[src/rtl/cpu_controller.sv]
// Moore FSM sequencing one instruction at a time through the register-file/ALU datapath.
// Define CPU_CONTROLLER_ILLEGAL_TRAP_EN to lock up in a TRAP state on unsupported instructions.
module cpu_controller (
  input  logic       clk,
  input  logic       reset,
  input  logic       s,
  input  logic [2:0] opcode,
  input  logic [1:0] op,
  output logic       w,
  output logic [1:0] nsel,
  output logic [1:0] vsel,
  output logic       loada,
  output logic       loadb,
  output logic       loadc,
  output logic       loads,
  output logic       asel,
  output logic       bsel,
  output logic       write,
  output logic       illegal
);

  typedef enum logic [3:0] {
    S_WAIT      = 4'd0,
    S_DECODE    = 4'd1,
    S_WRITE_IMM = 4'd2,
    S_GET_A     = 4'd3,
    S_GET_B     = 4'd4,
    S_ALU       = 4'd5,
    S_ALU_A0    = 4'd6,
    S_CMP       = 4'd7,
`ifdef CPU_CONTROLLER_ILLEGAL_TRAP_EN
    S_TRAP      = 4'd9,
`endif
    S_WRITE_REG = 4'd8
  } state_t;

  localparam logic [4:0] I_MOV_IMM = 5'b110_10;
  localparam logic [4:0] I_MOV_REG = 5'b110_00;
  localparam logic [4:0] I_ADD     = 5'b101_00;
  localparam logic [4:0] I_CMP     = 5'b101_01;
  localparam logic [4:0] I_AND     = 5'b101_10;
  localparam logic [4:0] I_MVN     = 5'b101_11;

  state_t     state;
  state_t     next_state;
  logic [4:0] instr;

  assign instr = {opcode, op};

  always_ff @(posedge clk or posedge reset) begin
    if (reset) state <= S_WAIT;
    else       state <= next_state;
  end

  // The A-input zeroing for MOV/MVN is resolved in GET_B so ALU outputs stay pure Moore.
  always_comb begin
    next_state = state;
    case (state)
      S_WAIT:      if (s) next_state = S_DECODE;
      S_DECODE: begin
        case (instr)
          I_MOV_IMM:             next_state = S_WRITE_IMM;
          I_MOV_REG, I_MVN:      next_state = S_GET_B;
          I_ADD, I_CMP, I_AND:   next_state = S_GET_A;
`ifdef CPU_CONTROLLER_ILLEGAL_TRAP_EN
          default:               next_state = S_TRAP;
`else
          default:               next_state = S_WAIT;
`endif
        endcase
      end
      S_WRITE_IMM: next_state = S_WAIT;
      S_GET_A:     next_state = S_GET_B;
      S_GET_B: begin
        if (instr == I_CMP)                           next_state = S_CMP;
        else if (instr == I_MOV_REG || instr == I_MVN) next_state = S_ALU_A0;
        else                                          next_state = S_ALU;
      end
      S_ALU:       next_state = S_WRITE_REG;
      S_ALU_A0:    next_state = S_WRITE_REG;
      S_CMP:       next_state = S_WAIT;
      S_WRITE_REG: next_state = S_WAIT;
`ifdef CPU_CONTROLLER_ILLEGAL_TRAP_EN
      S_TRAP:      next_state = S_TRAP;
`endif
      default:     next_state = S_WAIT;
    endcase
  end

  always_comb begin
    w       = 1'b0;
    nsel    = 2'b00;
    vsel    = 2'b00;
    loada   = 1'b0;
    loadb   = 1'b0;
    loadc   = 1'b0;
    loads   = 1'b0;
    asel    = 1'b0;
    bsel    = 1'b0;
    write   = 1'b0;
    illegal = 1'b0;
    case (state)
      S_WAIT:      w = 1'b1;
      S_WRITE_IMM: begin
        vsel  = 2'b01;
        write = 1'b1;
      end
      S_GET_A:     loada = 1'b1;
      S_GET_B: begin
        nsel  = 2'b10;
        loadb = 1'b1;
      end
      S_ALU:       loadc = 1'b1;
      S_ALU_A0: begin
        loadc = 1'b1;
        asel  = 1'b1;
      end
      S_CMP:       loads = 1'b1;
      S_WRITE_REG: begin
        nsel  = 2'b01;
        write = 1'b1;
      end
`ifdef CPU_CONTROLLER_ILLEGAL_TRAP_EN
      S_TRAP:      illegal = 1'b1;
`endif
      default: ;
    endcase
  end

endmodule

[config.mk]
export PLATFORM = asap7
export DESIGN_NAME = cpu_controller
export DESIGN_NICKNAME = d
export VERILOG_FILES = /design/src/rtl/cpu_controller.sv
export SDC_FILE = /design/constraint.sdc
export NUM_CORES = 1
export LEC_CHECK = 0
export BUFFER_PORTS_ARGS = -buffer_cell BUFx3_ASAP7_75t_R
export CAP_MARGIN = 15
export CORE_AREA = 1 1 5.1 5.3
export CORNER = TC
export DETAILED_ROUTE_END_ITERATION = 8
export DIE_AREA = 0 0 6.1 6.3
export GPL_TIMING_DRIVEN = 0
export HOLD_SLACK_MARGIN = 8.0
export PLACE_DENSITY = 0.71
export RECOVER_POWER = 100
export SYNTH_ARGS = -nofsm -noshare
export SYNTH_HDL_FRONTEND = slang
export SYNTH_SLANG_ARGS = --single-unit
[constraint.sdc]
# times in ps, capacitances in fF
create_clock -name clk -period 270 [get_ports clk]
set_clock_uncertainty 5 [all_clocks]
set_input_delay 40.5 -clock clk [delete_from_list [all_inputs] [get_ports clk]]
set_output_delay 40.5 -clock clk [all_outputs]
set_load 2 [all_outputs]
[asap7_excerpts/config.mk]
# From asap7/config.mk (excerpt)
# The design's config.mk overrides what is set with ?=.
export DONT_USE_CELLS          = *x1p*_ASAP7* *xp*_ASAP7*
export DONT_USE_CELLS          += SDF* ICG*
export MIN_ROUTING_LAYER       ?= M2
export MIN_CLK_ROUTING_LAYER   ?= M4
export MAX_ROUTING_LAYER       ?= M7
[asap7_excerpts/tech.lef]
# From asap7/lef/asap7_tech_1x_201209.lef (excerpt)
LAYER M1
  TYPE ROUTING ;
  DIRECTION VERTICAL ;
  PITCH 0.036 ;
  WIDTH 0.018 ;
END M1
LAYER M2
  TYPE ROUTING ;
  DIRECTION HORIZONTAL ;
  WIDTH 0.018 ;
  PITCH 0.045 0.036 ;
END M2
LAYER M3
  TYPE ROUTING ;
  DIRECTION VERTICAL ;
  PITCH 0.036 ;
  WIDTH 0.018 ;
END M3
LAYER M4
  TYPE ROUTING ;
  DIRECTION HORIZONTAL ;
  PITCH 0.048 ;
  WIDTH 0.024 ;
END M4
LAYER M5
  TYPE ROUTING ;
  DIRECTION VERTICAL ;
  PITCH 0.048 ;
  WIDTH 0.024 ;
END M5
LAYER M6
  TYPE ROUTING ;
  DIRECTION HORIZONTAL ;
  PITCH 0.064 ;
  WIDTH 0.032 ;
END M6
LAYER M7
  TYPE ROUTING ;
  DIRECTION VERTICAL ;
  PITCH 0.064 ;
  WIDTH 0.032 ;
  TYPE ROUTING ;
  DIRECTION VERTICAL ;
END M7
# From asap7/lef/asap7sc7p5t_28_R_1x_220121a.lef (excerpt)
SITE asap7sc7p5t
  CLASS CORE ;
  SIZE 0.054 BY 0.270 ;
END asap7sc7p5t
[asap7_excerpts/setRC.tcl]
# From asap7/setRC.tcl (excerpt)
# Resistance in kohm and capacitance in fF, per um of wire. Final timing uses extracted values instead.
set_layer_rc -layer M2 -resistance 4.62311E-02 -capacitance 1.84542E-01
set_layer_rc -layer M3 -resistance 3.63251E-02 -capacitance 1.53955E-01
set_layer_rc -layer M4 -resistance 2.03083E-02 -capacitance 1.89434E-01
set_layer_rc -layer M5 -resistance 1.93005E-02 -capacitance 1.71593E-01
set_layer_rc -layer M6 -resistance 1.18619E-02 -capacitance 1.76146E-01
set_layer_rc -layer M7 -resistance 1.25311E-02 -capacitance 1.47030E-01
set_wire_rc -signal -resistance 3.23151E-02 -capacitance 1.73323E-01
set_wire_rc -clock -resistance 5.13971E-02 -capacitance 1.44549E-01
[asap7_excerpts/cells.lib]
/* Parts of the Liberty data used for synthesis and timing (excerpt, values as in the source). It
   holds, for a selection of cell families, the type with the most total area after synthesis (run
   1). It also covers part of the worst setup path after synthesis (run 1). Some of that path's arcs
   have their delay table, with only the index points near the path's slews and loads. All files
   have the units and conditions of the first. Other cells, attributes and tables are omitted. */
/* asap7/lib/NLDM/asap7sc7p5t_INVBUF_RVT_TT_nldm_220122.lib.gz */
library (asap7sc7p5t_INVBUF_RVT_TT_nldm_211120) {
  delay_model : table_lookup;
  capacitive_load_unit (1,ff);
  leakage_power_unit : "1pW";
  time_unit : "1ps";
  voltage_unit : "1V";
  input_threshold_pct_fall : 50;
  input_threshold_pct_rise : 50;
  nom_temperature : 25;
  nom_voltage : 0.7;
  output_threshold_pct_fall : 50;
  output_threshold_pct_rise : 50;
  slew_lower_threshold_pct_fall : 10;
  slew_lower_threshold_pct_rise : 10;
  slew_upper_threshold_pct_fall : 90;
  slew_upper_threshold_pct_rise : 90;
  operating_conditions (PVT_0P7V_25C) {
    process : 1;
    temperature : 25;
    voltage : 0.7;
  }
  lu_table_template (delay_template_7x7_x1) {
    variable_1 : input_net_transition;
    variable_2 : total_output_net_capacitance;
  }
  cell (BUFx2_ASAP7_75t_R) {
    area : 0.0729;
    leakage_power () {
      value : 136.426;
    }
    pin (Y) {
      direction : output;
      function : "A";
    }
    pin (A) {
      direction : input;
      capacitance : 0.534279;
    }
  }
  cell (BUFx6f_ASAP7_75t_R) {
    area : 0.1458;
    pin (Y) {
      direction : output;
      function : "A";
      timing () {
        related_pin : "A";
        timing_sense : positive_unate;
        timing_type : combinational;
        cell_rise (delay_template_7x7_x1) {
          index_1 ("10, 20");
          index_2 ("2.88, 5.76");
          values ( \
            "16.4199, 18.8364", \
            "19.7255, 22.1322" \
          );
        }
      }
    }
    pin (A) {
      direction : input;
      capacitance : 1.20287;
    }
  }
  cell (INVx1_ASAP7_75t_R) {
    area : 0.04374;
    leakage_power () {
      value : 51.1588;
    }
    pin (Y) {
      direction : output;
      function : "!A";
      timing () {
        related_pin : "A";
        timing_sense : negative_unate;
        timing_type : combinational;
        cell_rise (delay_template_7x7_x1) {
          index_1 ("20, 40, 80");
          index_2 ("1.44, 2.88, 5.76");
          values ( \
            "15.2686, 21.1646, 32.4575", \
            "20.6986, 28.2361, 39.9619", \
            "28.1233, 38.7407, 54.3196" \
          );
        }
      }
    }
    pin (A) {
      direction : input;
      capacitance : 0.619928;
    }
  }
}
/* asap7/lib/NLDM/asap7sc7p5t_SEQ_RVT_TT_nldm_220123.lib */
library (asap7sc7p5t_SEQ_RVT_TT_nldm_220123) {
  lu_table_template (delay_template_7x7) {
    variable_1 : input_net_transition;
    variable_2 : total_output_net_capacitance;
  }
  cell (DFFASRHQNx1_ASAP7_75t_R) {
    area : 0.37908;
    leakage_power () {
      value : 288.555;
    }
    pin (QN) {
      direction : output;
      function : "IQN";
      timing () {
        related_pin : "CLK";
        timing_sense : non_unate;
        timing_type : rising_edge;
        cell_fall (delay_template_7x7) {
          index_1 ("5, 10, 20");
          index_2 ("2.88, 5.76");
          values ( \
            "67.2161, 80.6453", \
            "68.9454, 82.3745", \
            "72.3062, 85.7377" \
          );
        }
      }
    }
    pin (CLK) {
      direction : input;
      capacitance : 0.462899;
    }
    pin (D) {
      direction : input;
      capacitance : 0.561679;
    }
    pin (RESETN) {
      direction : input;
      capacitance : 0.73979;
    }
    pin (SETN) {
      direction : input;
      capacitance : 1.07945;
    }
    ff (IQN,IQNN) {
      clear : "!SETN";
      clocked_on : "CLK";
      next_state : "!D";
      preset : "!RESETN";
    }
  }
}
/* asap7/lib/NLDM/asap7sc7p5t_SIMPLE_RVT_TT_nldm_211120.lib.gz */
library (asap7sc7p5t_SIMPLE_RVT_TT_nldm_211120) {
  lu_table_template (delay_template_7x7_x1) {
    variable_1 : input_net_transition;
    variable_2 : total_output_net_capacitance;
  }
  cell (AND3x1_ASAP7_75t_R) {
    area : 0.08748;
    leakage_power () {
      value : 100.76;
    }
    pin (Y) {
      direction : output;
      function : "(A * B * C)";
    }
    pin (A) {
      direction : input;
      capacitance : 0.589755;
    }
    pin (B) {
      direction : input;
      capacitance : 0.553015;
    }
    pin (C) {
      direction : input;
      capacitance : 0.55229;
    }
  }
  cell (AND4x1_ASAP7_75t_R) {
    area : 0.10206;
    pin (Y) {
      direction : output;
      function : "(A * B * C * D)";
      timing () {
        related_pin : "D";
        timing_sense : positive_unate;
        timing_type : combinational;
        cell_rise (delay_template_7x7_x1) {
          index_1 ("20, 40");
          index_2 ("0.72, 1.44");
          values ( \
            "32.0554, 36.2086", \
            "34.6562, 38.8643" \
          );
        }
      }
    }
    pin (A) {
      direction : input;
      capacitance : 0.59462;
    }
    pin (B) {
      direction : input;
      capacitance : 0.552521;
    }
    pin (C) {
      direction : input;
      capacitance : 0.549304;
    }
    pin (D) {
      direction : input;
      capacitance : 0.567779;
    }
  }
}
; Use of the excerpt's cells after synthesis (run 1)
[synth_cell_usage]
columns = cell_type, n, area_um2
row1 = DFFASRHQNx1, 4, 1.516
row2 = AND3x1, 7, 0.612
row3 = AND4x1, 4, 0.408
row4 = INVx1, 7, 0.306
row5 = BUFx2, 4, 0.292
row6 = BUFx6f, 2, 0.292
row7 = types not in the excerpt (18), 26, 2.391
row8 = all cells, 54, 5.817

; Cell delays on the worst setup path before layout (run 1)
; No wires, ideal clock.
[synth_path_start]
path_type = flip-flop to output port
launch_clk_at_ps = 0.0
[synth_arcs]
columns = cell_type, arc, edge_in_out, input_transition_ps, fanout, load_cap_fF, cell_delay_ps
row1 = DFFASRHQNx1, CLK->QN, rise->fall, 0.0, 5, 3.27, 67.3
row2 = INVx1, A->Y, fall->rise, 40.6, 3, 1.67, 22.0
row3 = AND4x1, D->Y, rise->rise, 25.3, 1, 1.20, 35.5
row4 = BUFx6f, A->Y, rise->rise, 19.6, 5, 3.96, 20.5
row5 = BUFx2, A->Y, rise->rise, 10.4, 1, 2.00, 20.3
[synth_capture]
arrival_time_ps = 165.7
t_required_ps = 224.5
setup_slack_ps = 58.8

==> run_results.csv, run 1 <==
group,metric,value,unit
drt,routedWlPerCell,1.05,um
sta,finalHoldViolCount,0,
global_routing,track_usage,0.0418,
global_routing,grt_pass1_wl,200,um
sta,fmax,3900,MHz
finish,seq_area,1.52,um2
sta,fin_ws,13.4,ps
floorplan,io_pins,21,
finish,layout-drive-gt1-share,0.518,
global_routing,grtUsagem2,0.0761,
yosys,synth-seq-cells,4,
floorplan,die-area,38.4,um2
setup_path,crit_chain,"AND2x2 -> AND3x1 -> OR2x2 -> BUFx3",
drt,detail-route-antenna-nets,0,
floorplan,initial_core_util,0.355,
sta,slew_headroom,0.834,
sta,min_period,257,ps
global_routing,grt_util_m4,0.0275,
yosys,ys_types,24,
global_routing,grt-ovfl-total,0,
yosys,avgSynthCellArea,0.108,um2
sta,rsz0062_at_grt,"false",
drt,route.detailed.drc,0,
finish,area_growth,49.1,%
floorplan,core,16.4,um2
floorplan,fp-row-count,15,
sta,setup_viol,0,
yosys,synthesis.area,5.82,um2
finish,nNetsFinal,93,
clock_tree,cts.clk_slew.worst_paths,9,ps
finish,nFillCells,117,
sta,tightest_slew,53.1,ps
global_routing,gr-max-usage-layer,"M2",
floorplan,fp.dieW,6.10,um
clock_tree,cts_max_path_buffers,2,
place,post_dp_cell_area,8.40,um2
global_routing,grt_pass1_vias,490,
sta,slew_viol_final,0,
finish,final_util,0.529,
setup_path,crit_path_top_delay_cell,"DFFASRHQNx1",
finish,fin_area,8.68,um2
yosys,yosysWarnings,1,
finish,num_antenna_cells,0,
finish,largest_register_ffs,4,
setup_path,startpoint_type,"register",
setup_path,path_max_fanout,6,
power,power_leakage,7.81,nW
clock_tree,numClockSinks,4,
clock_tree,cts-root-buf,"BUFx2",
drt,routed_wl,119,um
setup_path,end_kind,"output port",
drt,drtIter0Drc,5,
place,routabilityCongestion,0.460,
sta,setup_tns,0,ps
floorplan,die-height,6.30,um
setup_path,path_buf_inv,1,
setup_path,worstPathArrival,211,ps
setup_path,r2r-start,"state[3]",
finish,multi_input_area,3.09,um2
setup_path,reg2reg_to,"state[1]",
setup_path,r2r_cells,6,
place,portBuffers,17,
run,maxCapViolCount,0,
finish,regMostFlops,"state",
place,dp_cells,106,
yosys,synthCells,54,
setup_path,ff2ff_setup_slack,34,ps
finish,final_common_cell,"BUFx2",
drt,via_per_inst,4.83,
clock_tree,cts_tree,"done",
run_status,status,"completed",
setup_path,critical_path.max_stage_delay,75,ps
drt,dr.pass1.iters,2,
place,pre_cts_ws,39.2,ps
global_routing,grt_max_degree,9,
finish,final_cells,113,
yosys,synth.yosys.seq_area_share,0.261,
setup_path,cp.required,225,ps
setup_path,critical_path.top_delay_family,"simple AND/OR/NAND/NOR gates",
finish,reg_top3,"state (4)",
place,dpl.hpwl,96.7,um
drt,vias,546,
global_routing,use_m3,0.0724,
power,powerDensity,13400,nW/um2
clock_tree,cts_made_buffers,3,
worst_hold_path,hold_path.class,"in2async",
clock_tree,clock_latency,34,ps
finish,mostFrequentLayoutCells,"BUFx2, BUFx3, INVx1, AND3x1",
clock_tree,htreeDepth,1,
sta,period_share,0.950,
power,vdd_drop_max,0.00275,V
setup_path,path_class,"reg2out",
## layer usage
layer / vias to the layer above / wire length, um
M1: 228 / -
M2: 274 / 39
M3: 31 / 58
M4: 13 / 12
M5: 0 / 8
M6: 0 / 0
M7: - / 0
## final cells by class
class / instances / area share
Buffer: 6 / 0.0588
Clock buffer: 3 / 0.0252
Inverter: 9 / 0.0487
Multi-Input combinational cell: 32 / 0.356
Sequential cell: 4 / 0.175
Tap cell: 30 / 0.101
Tie cell: 7 / 0.0353
Timing Repair Buffer: 22 / 0.200
## worst max-delay path by stage
stage / from / to / slack (ps) / cells after the start
2_1_floorplan: state[2] / nsel[1] / 59 / 4
3_3_place_gp: state[2] / nsel[1] / 40 / 5
3_5_place_dp: state[2] / nsel[1] / 39 / 5
4_1_cts: state[2] / nsel[1] / 2 / 5
5_1_grt: state[3] / write / 5 / 4
6_report: state[3] / write / 13 / 4
## report_power, final
part	switching (mW)	internal (mW)	total, mW
sequential	0.00432	0.0201	0.0244
clock	0.00662	0.0111	0.0178
combinational	0.0345	0.0393	0.0738
total	0.0454	0.0705	0.116
## metrics by stage
stage                     hold slack (ps)  total power [mW]
after floorplan                      23.0            0.0802
after global placement               40.3             0.100
after detailed placement             40.2             0.100
after CTS                            21.1             0.119
after global routing                 22.3             0.121
final                                21.8             0.116
## kinds of logic (layout without fill, tap and decap cells)
| group | Yosys count | count (layout) | synth area share |
|---|---|---|---|
| xor+xnor | 1 | 1 | 0.0276 |
| flops | 4 | 4 | 0.261 |
| simple gates | 25 | 25 | 0.401 |
| compound gates | 6 | 6 | 0.103 |
| other cells | 2 | 7 | 0.0150 |
| buf+inv | 16 | 40 | 0.193 |
## synthesized netlist by cell type (all sizes together)
cell type | instances | area (um2)
AND3 | 8 | 0.714
AND5 | 1 | 0.117
NOR2 | 1 | 0.0875
AO32 | 1 | 0.117
OR2 | 2 | 0.175
AO21 | 4 | 0.379
INV | 9 | 0.423
DFFASRHQN | 4 | 1.52
OR3 | 2 | 0.175
TIEHI | 1 | 0.0437
OR4 | 1 | 0.102
NAND2 | 3 | 0.262
TIELO | 1 | 0.0437
AND2 | 2 | 0.175
OA21 | 1 | 0.102
BUF | 7 | 0.700
AND4 | 5 | 0.525
XOR2 | 1 | 0.160
## worst register-to-register path: stages, from the launching register on
cell         delay (ps)
DFFASRHQNx1          73
BUFx2                30
AND4x1               29
BUFx2                21
BUFx2                21
AND2x2               20
AO21x2               19
## repair_timing
| item | CTS | global route |
|---|---|---|
| setup buffers | 0 | 4 |
| hold endpoints to repair | 4 | 0 |
| resized for setup | 0 | 1 |
| hold buffers | 1 | 0 |
| endpoints found under the setup margin | 0 | 2 |
Note: power is estimated with default switching activity, not from simulation.
==> inputs of run 2 (changes only) <==
--- a/config.mk
+++ b/config.mk
@@ -13,7 +13,7 @@
 export DIE_AREA = 0 0 6.1 6.3
 export GPL_TIMING_DRIVEN = 0
 export HOLD_SLACK_MARGIN = 8.0
-export PLACE_DENSITY = 0.71
+export PLACE_DENSITY = 0.73
 export RECOVER_POWER = 100
 export SYNTH_ARGS = -nofsm -noshare
 export SYNTH_HDL_FRONTEND = slang
==> constraint.sdc (replaced) <==
# times in ps, capacitances in fF
create_clock -name clk -period 210 [get_ports clk]
set_clock_uncertainty 5 [all_clocks]
set_input_delay 31.5 -clock clk [delete_from_list [all_inputs] [get_ports clk]]
set_output_delay 31.5 -clock clk [all_outputs]
set_load 2 [all_outputs]
==> run_results.csv, run 2 (synthesis results as in run 1) <==
group,metric,value,unit
run_status,status,"complete, but fails checks",
run_status,violations,"negative setup slack",
drt,m2_length,45,um
setup_path,path_max_fanout,4,
finish,largest_register_ffs,4,
finish,mostFrequentLayoutCells,"BUFx3, BUFx2, BUFx6f, INVx1, AND3x1",
setup_path,startpoint_type,"register",
drt,wl_m3,63,um
clock_tree,htreeDepth,1,
clock_tree,cts_tree,"done",
clock_tree,numClockSinks,4,
sta,min_period,241,ps
finish,layout-drive-gt1-share,0.552,
clock_tree,cts.clk_slew.worst_paths,9,ps
clock_tree,cts_max_path_buffers,2,
floorplan,fp-row-count,15,
drt,routed_wl,125,um
finish,regMostFlops,"state",
finish,nFillCells,92,
drt,vias,551,
clock_tree,clock_latency,34,ps
sta,fin_ws,-31.1,ps
sta,slew_viol_final,0,
finish,num_antenna_cells,0,
power,power_leakage,10.6,nW
floorplan,initial_core_util,0.355,
place,dpl.hpwl,102,um
worst_hold_path,hold_path.class,"in2async",
clock_tree,cts_made_buffers,3,
setup_path,worstPathArrival,205,ps
drt,detail-route-antenna-nets,0,
sta,setup_tns,-161,ps
setup_path,end_kind,"output port",
floorplan,io_pins,21,
floorplan,die-area,38.4,um2
floorplan,core,16.4,um2
power,vdd_drop_max,0.00396,V
place,portBuffers,17,
global_routing,grt-ovfl-total,0,
run,maxCapViolCount,0,
clock_tree,cts-root-buf,"BUFx2",
place,pre_cts_ws,-13.3,ps
floorplan,die-height,6.30,um
drt,drtIter0Drc,12,
place,routabilityCongestion,0.459,
drt,via_per_inst,4.71,
global_routing,track_usage,0.0452,
drt,routedWlPerCell,1.07,um
finish,final_common_cell,"BUFx3",
setup_path,path_class,"reg2out",
floorplan,fp.dieW,6.10,um
drt,wl_m4,8,um
sta,finalHoldViolCount,0,
sta,rsz0062_at_grt,"true",
place,post_dp_cell_area,8.40,um2
finish,reg_top3,"state (4)",
finish,final_util,0.588,
global_routing,grt_pass1_wl,217,um
global_routing,grt_pass1_vias,522,
finish,area_growth,65.7,%
finish,fin_area,9.64,um2
finish,nNetsFinal,97,
sta,fmax,4150,MHz
sta,period_share,1.15,
drt,route.detailed.drc,0,
sta,tightest_slew,34.7,ps
sta,setup_viol,11,
setup_path,r2r_cells,6,
power,powerDensity,18400,nW/um2
sta,slew_headroom,0.892,
global_routing,grt_max_degree,9,
setup_path,cp.required,174,ps
drt,dr.pass1.iters,2,
-- run 2: layout make-up --
class | count | area, um2 | area share
timing repair buffer | 26 | 2.54 | 0.263
multi-input combinational | 32 | 3.16 | 0.328
clock buffer | 3 | 0.219 | 0.0227
tie | 7 | 0.306 | 0.0318
sequential | 4 | 1.52 | 0.157
tap | 30 | 0.875 | 0.0908
buffer | 6 | 0.598 | 0.0620
inverter | 9 | 0.423 | 0.0439
-- run 2: what timing repair did --
action	CTS	global route
gates cloned	0	0
resized for setup	6	3
pin swaps	8	1
endpoints found under the setup margin	12	13
endpoints found under the hold margin	4	0
hold buffers	1	0
setup buffers	7	1
-- run 2: path summary, 6_finish.rpt --
kind	end	slack, ps	startpoint
max	write	-31	state[2]
min	state[0]	14	reset
max reg2reg	state[1]	-4	state[2]
min reg2reg	state[3]	75	state[2]
max in group asynchronous	state[1]	173	reset
min in group clk	state[2]	36	opcode[2]
-- run 2: per-stage QoR --
| step | hold slack (ps) | power [mW] | instances |
|---|---|---|---|
| 5_1_grt | 13.8 | 0.185 | 117 |
| 3_5_place_dp | 31.2 | 0.130 | 106 |
| 2_1_floorplan | 14.0 | 0.103 | 59 |
| 3_3_place_gp | 31.0 | 0.129 | 106 |
| 4_1_cts | 12.8 | 0.178 | 117 |
| 6_report | 13.7 | 0.177 | 117 |
-- run 2: power by group --
part           internal (mW)  total [mW]  switching, mW
Sequential            0.0258      0.0296        0.00386
Clock                 0.0143      0.0225        0.00819
Combinational         0.0739       0.125         0.0509
-- run 2: worst max-delay path, cell delays in order, from the launching register on --
cell and delay [ps]:
DFFASRHQNx1 63, BUFx3 24, AND2x4 20, AND3x1 26
OR2x2 21, BUFx6f 16
-- run 2: metal layers --
layer | vias to the layer above | track usage | part of all wire
M7 | - | 0 | 0
M3 | 32 | 0.0854 | 0.50
M5 | 0 | 0.0316 | 0.064
M1 | 236 | - | -
M4 | 16 | 0.0183 | 0.064
M6 | 0 | 0 | 0
M2 | 267 | 0.0874 | 0.36
